### config.mk
export PLATFORM = asap7
export DESIGN_NAME = sc_multiplier
export DESIGN_NICKNAME = d
export VERILOG_FILES = /design/src/rtl/sc_multiplier.sv
export SDC_FILE = /design/constraint.sdc
export NUM_CORES = 1
export LEC_CHECK = 0
export BUFFER_PORTS_ARGS = -buffer_cell BUFx2_ASAP7_75t_R
export CAP_MARGIN = 10
export CORE_MARGIN = 1
export CORE_UTILIZATION = 50
export CORNER = BC
export CTS_CLUSTER_SIZE = 40
export DETAILED_ROUTE_END_ITERATION = 16
export GPL_TIMING_DRIVEN = 1
export PLACE_DENSITY = 0.73
export SETUP_SLACK_MARGIN = 40.0
export SLEW_MARGIN = 40
export SYNTH_ARGS = -nofsm -noshare
export SYNTH_HDL_FRONTEND = slang
export SYNTH_SLANG_ARGS = --single-unit
### constraint.sdc
# times in ps, capacitances in fF
create_clock -name clk -period 240 [get_ports clk]
set_input_delay 12 -clock clk [delete_from_list [all_inputs] [get_ports clk]]
set_output_delay 12 -clock clk [all_outputs]
set_load 5 [all_outputs]
### src/rtl/sc_multiplier.sv
// Stochastic-computing multiplier: compares latched operands against LFSR randoms,
// ANDs the two unipolar streams and counts ones over LEN cycles.
module sc_multiplier #(
  parameter int LEN   = 256,
  parameter int CNT_W = 9
) (
  input  logic             clk,
  input  logic             rst,
  input  logic             start,
  input  logic [7:0]       a,
  input  logic [7:0]       b,
  input  logic [7:0]       n1,
  input  logic [7:0]       n2,
  output logic             seed_set,
  output logic             busy,
  output logic             done,
  output logic             sc_bit,
  output logic [CNT_W-1:0] product
);

  typedef enum logic [2:0] {IDLE, SEED, PRIME, RUN, DONE} state_t;

  localparam logic [CNT_W-1:0] LAST_CYC = CNT_W'(LEN - 1);

  state_t           state;
  state_t           state_next;
  logic [7:0]       a_r;
  logic [7:0]       b_r;
  logic [CNT_W-1:0] acc;
  logic [CNT_W-1:0] cyc;
  logic             run_bit;
  logic             last_cyc;
  logic [CNT_W-1:0] acc_next;

  assign run_bit  = (n1 < a_r) && (n2 < b_r);
  assign last_cyc = (cyc == LAST_CYC);
  assign acc_next = acc + CNT_W'(run_bit);

  always_comb begin
    state_next = state;
    busy       = 1'b0;
    done       = 1'b0;
    case (state)
      IDLE: begin
        if (start) state_next = SEED;
      end
      SEED: begin
        busy       = 1'b1;
        state_next = PRIME;
      end
      PRIME: begin
        busy       = 1'b1;
        state_next = RUN;
      end
      RUN: begin
        busy = 1'b1;
        if (last_cyc) state_next = DONE;
      end
      DONE: begin
        done       = 1'b1;
        state_next = IDLE;
      end
      default: state_next = IDLE;
    endcase
  end

  // seed_set is registered so the LFSR sees it for exactly the SEED cycle
  always_ff @(posedge clk) begin
    if (rst) begin
      state    <= IDLE;
      seed_set <= 1'b0;
      sc_bit   <= 1'b0;
      product  <= '0;
      acc      <= '0;
      cyc      <= '0;
      a_r      <= '0;
      b_r      <= '0;
    end else begin
      state    <= state_next;
      seed_set <= (state == IDLE) && start;
      if (state == IDLE && start) begin
        a_r <= a;
        b_r <= b;
        acc <= '0;
        cyc <= '0;
      end
      if (state == RUN) begin
        acc    <= acc_next;
        cyc    <= cyc + 1'b1;
        sc_bit <= run_bit;
        if (last_cyc) product <= acc_next;
      end
    end
  end

endmodule

# After elaboration in Yosys (flattened, before gate mapping)
# Cells that the tools add are included.
# classes
reduce_logical	7
muxes	8
eq_ne	7
magnitude_cmp	2
n_addsub	2
# op_table
op	n
$mux W9	3
$lt A8 B8 Y1	2
$pmux W3 S4	1
$add A9 B1 Y9	1
$add A9 B1 Y9 const B	1
$eq A9 B8 Y1 const B	1
$eq A3 B2 Y1 const B	2
$mux W3	2
$ne A2 B2 Y1 const B	2
$reduce_and A2 Y1	2
$eq A3 B1 Y1 const B	1
$eq A3 B3 Y1 const B	1
$logic_not A3 Y1	1
$reduce_or A3 Y1	1
$logic_and A1 B1 Y1	2
$mux W1	2
$reduce_bool A2 Y1	1
# totals
output_inout_bits	13
regBits	48
input_bits	35

# Longest topological paths before layout
# logic_depth
word_depth	4
mapped_depth	7
mapped_depth_nobuf	6

# Worst setup path after synthesis
# Ideal clock, no wire load.
# synth_timing
path_kind	reg-to-reg
start	register cyc[0]
end	register product[8]
stages_incl_launch_ff	7
setup_slack_ps	12.7
t_arrival_ps	212.4
setup_time_ps	14.9
synth_period_minus_slack_ps	227.3
cell_sequence	DFFHQNx1 > OR5x1 > OR3x2 > OR4x2 > OR4x1 > NAND2x1 > OR3x2
# synth_via
elab_chain_cells	2
# synth_rtl
item	line_no	source
from (decl)	30	logic [CNT_W-1:0] cyc;
from (signal assigned)	89	cyc <= cyc + 1'b1;
$eq A9 B8 Y1	36	assign last_cyc = (cyc == LAST_CYC);
$reduce_and A2 Y1 (no line)	-	
to (signal assigned)	91	if (last_cyc) product <= acc_next;
to (decl)	18	output logic [CNT_W-1:0] product
# Every way passes these cells.
# A chain may end at the register's enable or synchronous reset.

# Worst setup path after layout
# layout_timing
start	register b_r[7]
end	register acc[3]
# layout_via
elab_chain_cells	4
# layout_rtl
item	line_no	source
from (decl)	28	logic [7:0] b_r;
from (signal assigned)	77	b_r <= '0;
from (signal assigned)	83	b_r <= b;
$lt A8 B8 Y1	35	assign run_bit = (n1 < a_r) && (n2 < b_r);
$logic_and A1 B1 Y1	35	
$add A9 B1 Y9	37	assign acc_next = acc + CNT_W'(run_bit);
$mux W9	87	if (state == RUN) begin
to (signal assigned)	88	acc <= acc_next;
to (decl)	29	logic [CNT_W-1:0] acc;
# Every way passes these cells.

==> results_dict.tcl <==
set metrics [dict create \
    grt_overflow 0 \
    total_power_w 0.000625 \
    synth_top_cell_by_area "DFFHQNx1" \
    syn_to_final_growth_pct 29.2 \
    min_from "start" \
    path_clk_slew_ps 32 \
    finalSetupViolCount 0 \
    grt_max_degree 28 \
    design_area_um2 49.9 \
    power_switching_w 0.000177 \
    fmax_ghz 4.55 \
    r2r_start "b_r[7]" \
    drtIter0Drc 85 \
    wirelength_m2_um 309 \
    clock_path_buffers 2 \
    ys_ff_latch 48 \
    io_buffers 47 \
    worst_ep_required_time_ps 275 \
    r2r-end "acc[3]" \
    setup_ws_ps 20.3 \
    dr_wl_m3_um 413 \
    p_clk_share_pct 23.2 \
    worstRegToRegCells 7 \
    grt_pass1_vias 3105 \
    synth_comb_area_leader "simple AND/OR/NAND/NOR gates" \
    syn_inst 302 \
    dp_hpwl_um 523 \
    p_leak_nw 32.8 \
    hold-path-endpoint "seed_set" \
    synthArstFlopShare_pct 0 \
    vdd_drop_max_uv 4160 \
    r2r_setup_slack_ps 20 \
    synthDominantCellAreaShare_pct 36.3 \
    num_antenna_cells 0 \
    hold_violations 0 \
    worst-path-max-fanout 6 \
    final-max-slew-violation-count 0 \
    io_pins 48 \
    die_w_um 10.8 \
    synthSimpleGateAreaFrac_pct 29.4 \
    hold_class "input port to flip-flop" \
    cp.arrival_ps 254 \
    place_area_um2 44.3 \
    tightest_slew_ps 70.0 \
    crit_type "flip-flop to flip-flop" \
    cts.sinks 48 \
    synth_compound_area_share_pct 26.0 \
    layout_common_cells "BUFx2 (86), DFFHQNx1 (47), NAND2x1 (33), BUFx3 (33), INVx1 (30)" \
    synth.net_count 337 \
    h-tree-depth 2 \
    max-cap-violations 0 \
    avgSynthCellArea_um2 0.128 \
    fin_crit_sh_pct 91.6 \
    slowest_stage "DFFHQNx1" \
    path_cells "XOR2x2, OA211x2, OA211x2, OR4x2, BUFx6f, NOR3x2, OA31x2" \
    worstSetupStartpointType "flip-flop" \
    whs_path_depth 4 \
    drc 0 \
    synthXorXnorAreaFrac_pct 0.831 \
    place_congestion 0.530 \
    pwr_density_cell_mw_per_mm2 12500 \
    fillers 397 \
    rows 32 \
    netlist_top_cells_area "DFFHQNx1 (36%), OA211x2 (8.8%), NAND2x1 (7.7%)" \
    coreArea_um2 75.6 \
    routedWlPerCell_um 1.74 \
    switching_share_pct 28.4 \
    finClkSkew_ps 5.50 \
    wl_um 827 \
    synth-main-ff-cell "DFFHQNx1" \
    start_util_pct 51.1 \
    ys_types 35 \
    root_buffer "BUFx2" \
    critical_path.most_common_cell "OA211x2" \
    synth_area_um2 38.6 \
    hold_ws_ps 3.96 \
    die_area_um2 116 \
    yosys_warnings 1 \
    seqPwrFrac_pct 53.0 \
    status "finished, final reports clean" \
    drive_gt1_share_pct 49.1 \
    yosysSeqAreaShare_pct 36.3 \
    cts_made_buffers 5 \
    cp-end-kind "flip-flop" \
    rsz0062_at_grt "yes" \
    ant_nets 0 \
    insertion_delay_ps 42 \
    vias 3293 \
    dr.pass1.iters 3 \
    tns_ps 0 \
    cp_num_buf_inv 1 \
    viasPerCell 6.93 \
    synthAdderAreaFrac_pct 0.340 \
    final_nets 446 \
    die_h_um 10.8 \
    cpPeakStageDelay_ps 45 \
    pwr-share-comb_pct 23.8 \
    slew_headroom_pct 78.1 \
    path_delay_family "compound AO/OA/AOI/OAI gates" \
    layout_commonest_cell "BUFx2" \
    period_minus_slack_ps 220 \
    grt_pass1_wl_mm 1.35 \
    wl_m4_um 79 \
    p_int_w 0.000448 \
    grt.total_usage_pct 8.99 \
    dp_slack_ps 9.44 \
    cts_tree "built" \
]
## cell usage after synthesis, types with 2 or more instances
master     n
AND5x1     5
AO221x1    8
AND2x2    11
DFFHQNx1  48
OA22x2     6
OR5x1      3
OR2x2      4
XOR2x2     2
OA211x2   29
AO32x1     6
BUFx3      5
AO22x1     4
NAND2x1   34
AND3x1    18
INVx1     30
NOR2x1    18
OA21x2     9
BUFx2     12
AOI21x1    3
OR3x2      3
OR3x1     12
NOR3x1     2
OAI21x1    3
AND4x1     4
AO21x1    10
OR4x1      3
OA31x2     2
## per-layer routing
layer / GRT usage [%] / up-vias / share of wire (%)
M1: - / 1313 / -
M5: 2.52 / 0 / 3.0
M7: 0 / - / 0
M3: 19.1 / 167 / 50
M6: 0 / 0 / 0
M4: 3.35 / 26 / 9.6
M2: 18.6 / 1787 / 37
## worst register-to-register path, stage delays in order, from the launching register on
cell	delay [ps]
DFFHQNx1	45
XOR2x2	21
OA211x2	27
OA211x2	33
OR4x2	41
BUFx6f	19
NOR3x2	8
OA31x2	19
## metrics by stage
step           std cells  util [%]
3_3_place_gp         410      58.6
5_1_grt              475      66.0
6_report             475      66.0
4_1_cts              464      64.7
2_1_floorplan        302         -
3_5_place_dp         410      58.6
## state kept, by name (all words and copies together), names as in the netlist
register  cells
product       9
a_r           8
seed_set      1
acc           9
state         3
b_r           8
cyc           9
sc_bit        1
## cells by family after synthesis
kind of cell,after synthesis
and+or+nand+nor,120
AOI/OAI and AO/OA,83
xor gates and xnor gates,2
buffers and inverters,48
DFF,48
adders and majority gates,1
## layout make-up
cell class / instances / area (um^2) / share of cell area [%]
multi-input combinational: 209 / 22.9 / 45.8
sequential: 48 / 14.0 / 28.1
timing repair buffer: 117 / 9.23 / 18.5
tap: 64 / 1.87 / 3.74
inverter: 30 / 1.31 / 2.63
clock buffer: 7 / 0.598 / 1.20
## how the worst max path moves through the flow
stage	start	to	slack [ps]	depth (start not counted)
4_1_cts	b_r[7]	acc[3]	19	7
3_3_place_gp	b_r[7]	product[2]	12	7
5_1_grt	b_r[7]	acc[3]	15	7
6_report	b_r[7]	acc[3]	20	7
3_5_place_dp	a_r[6]	product[2]	9	7
2_1_floorplan	cyc[0]	product[1]	15	6
## power by group through the flow
| stage | Sequential (W) | Combinational, W | Clock [W] |
|---|---|---|---|
| after detailed placement | 0.000344 | 0.000117 | 0 |
| after CTS | 0.000331 | 0.000145 | 0.000145 |
| after global routing | 0.000332 | 0.000154 | 0.000154 |
| after global placement | 0.000344 | 0.000117 | 0 |
| final | 0.000331 | 0.000149 | 0.000145 |
| after floorplan | 0.000343 | 0.0000931 | 0 |
## timing repair
| item | in CTS | in global routing |
|---|---|---|
| pin swaps | 14 | 10 |
| endpoints found under the setup margin | 19 | 19 |
| resized for setup | 7 | 1 |
| setup buffers | 15 | 6 |
| hold buffers | 30 | 4 |
| gates cloned | 2 | 1 |
| endpoints found under the hold margin | 17 | 4 |
Note: power is estimated with default switching activity, not from simulation.
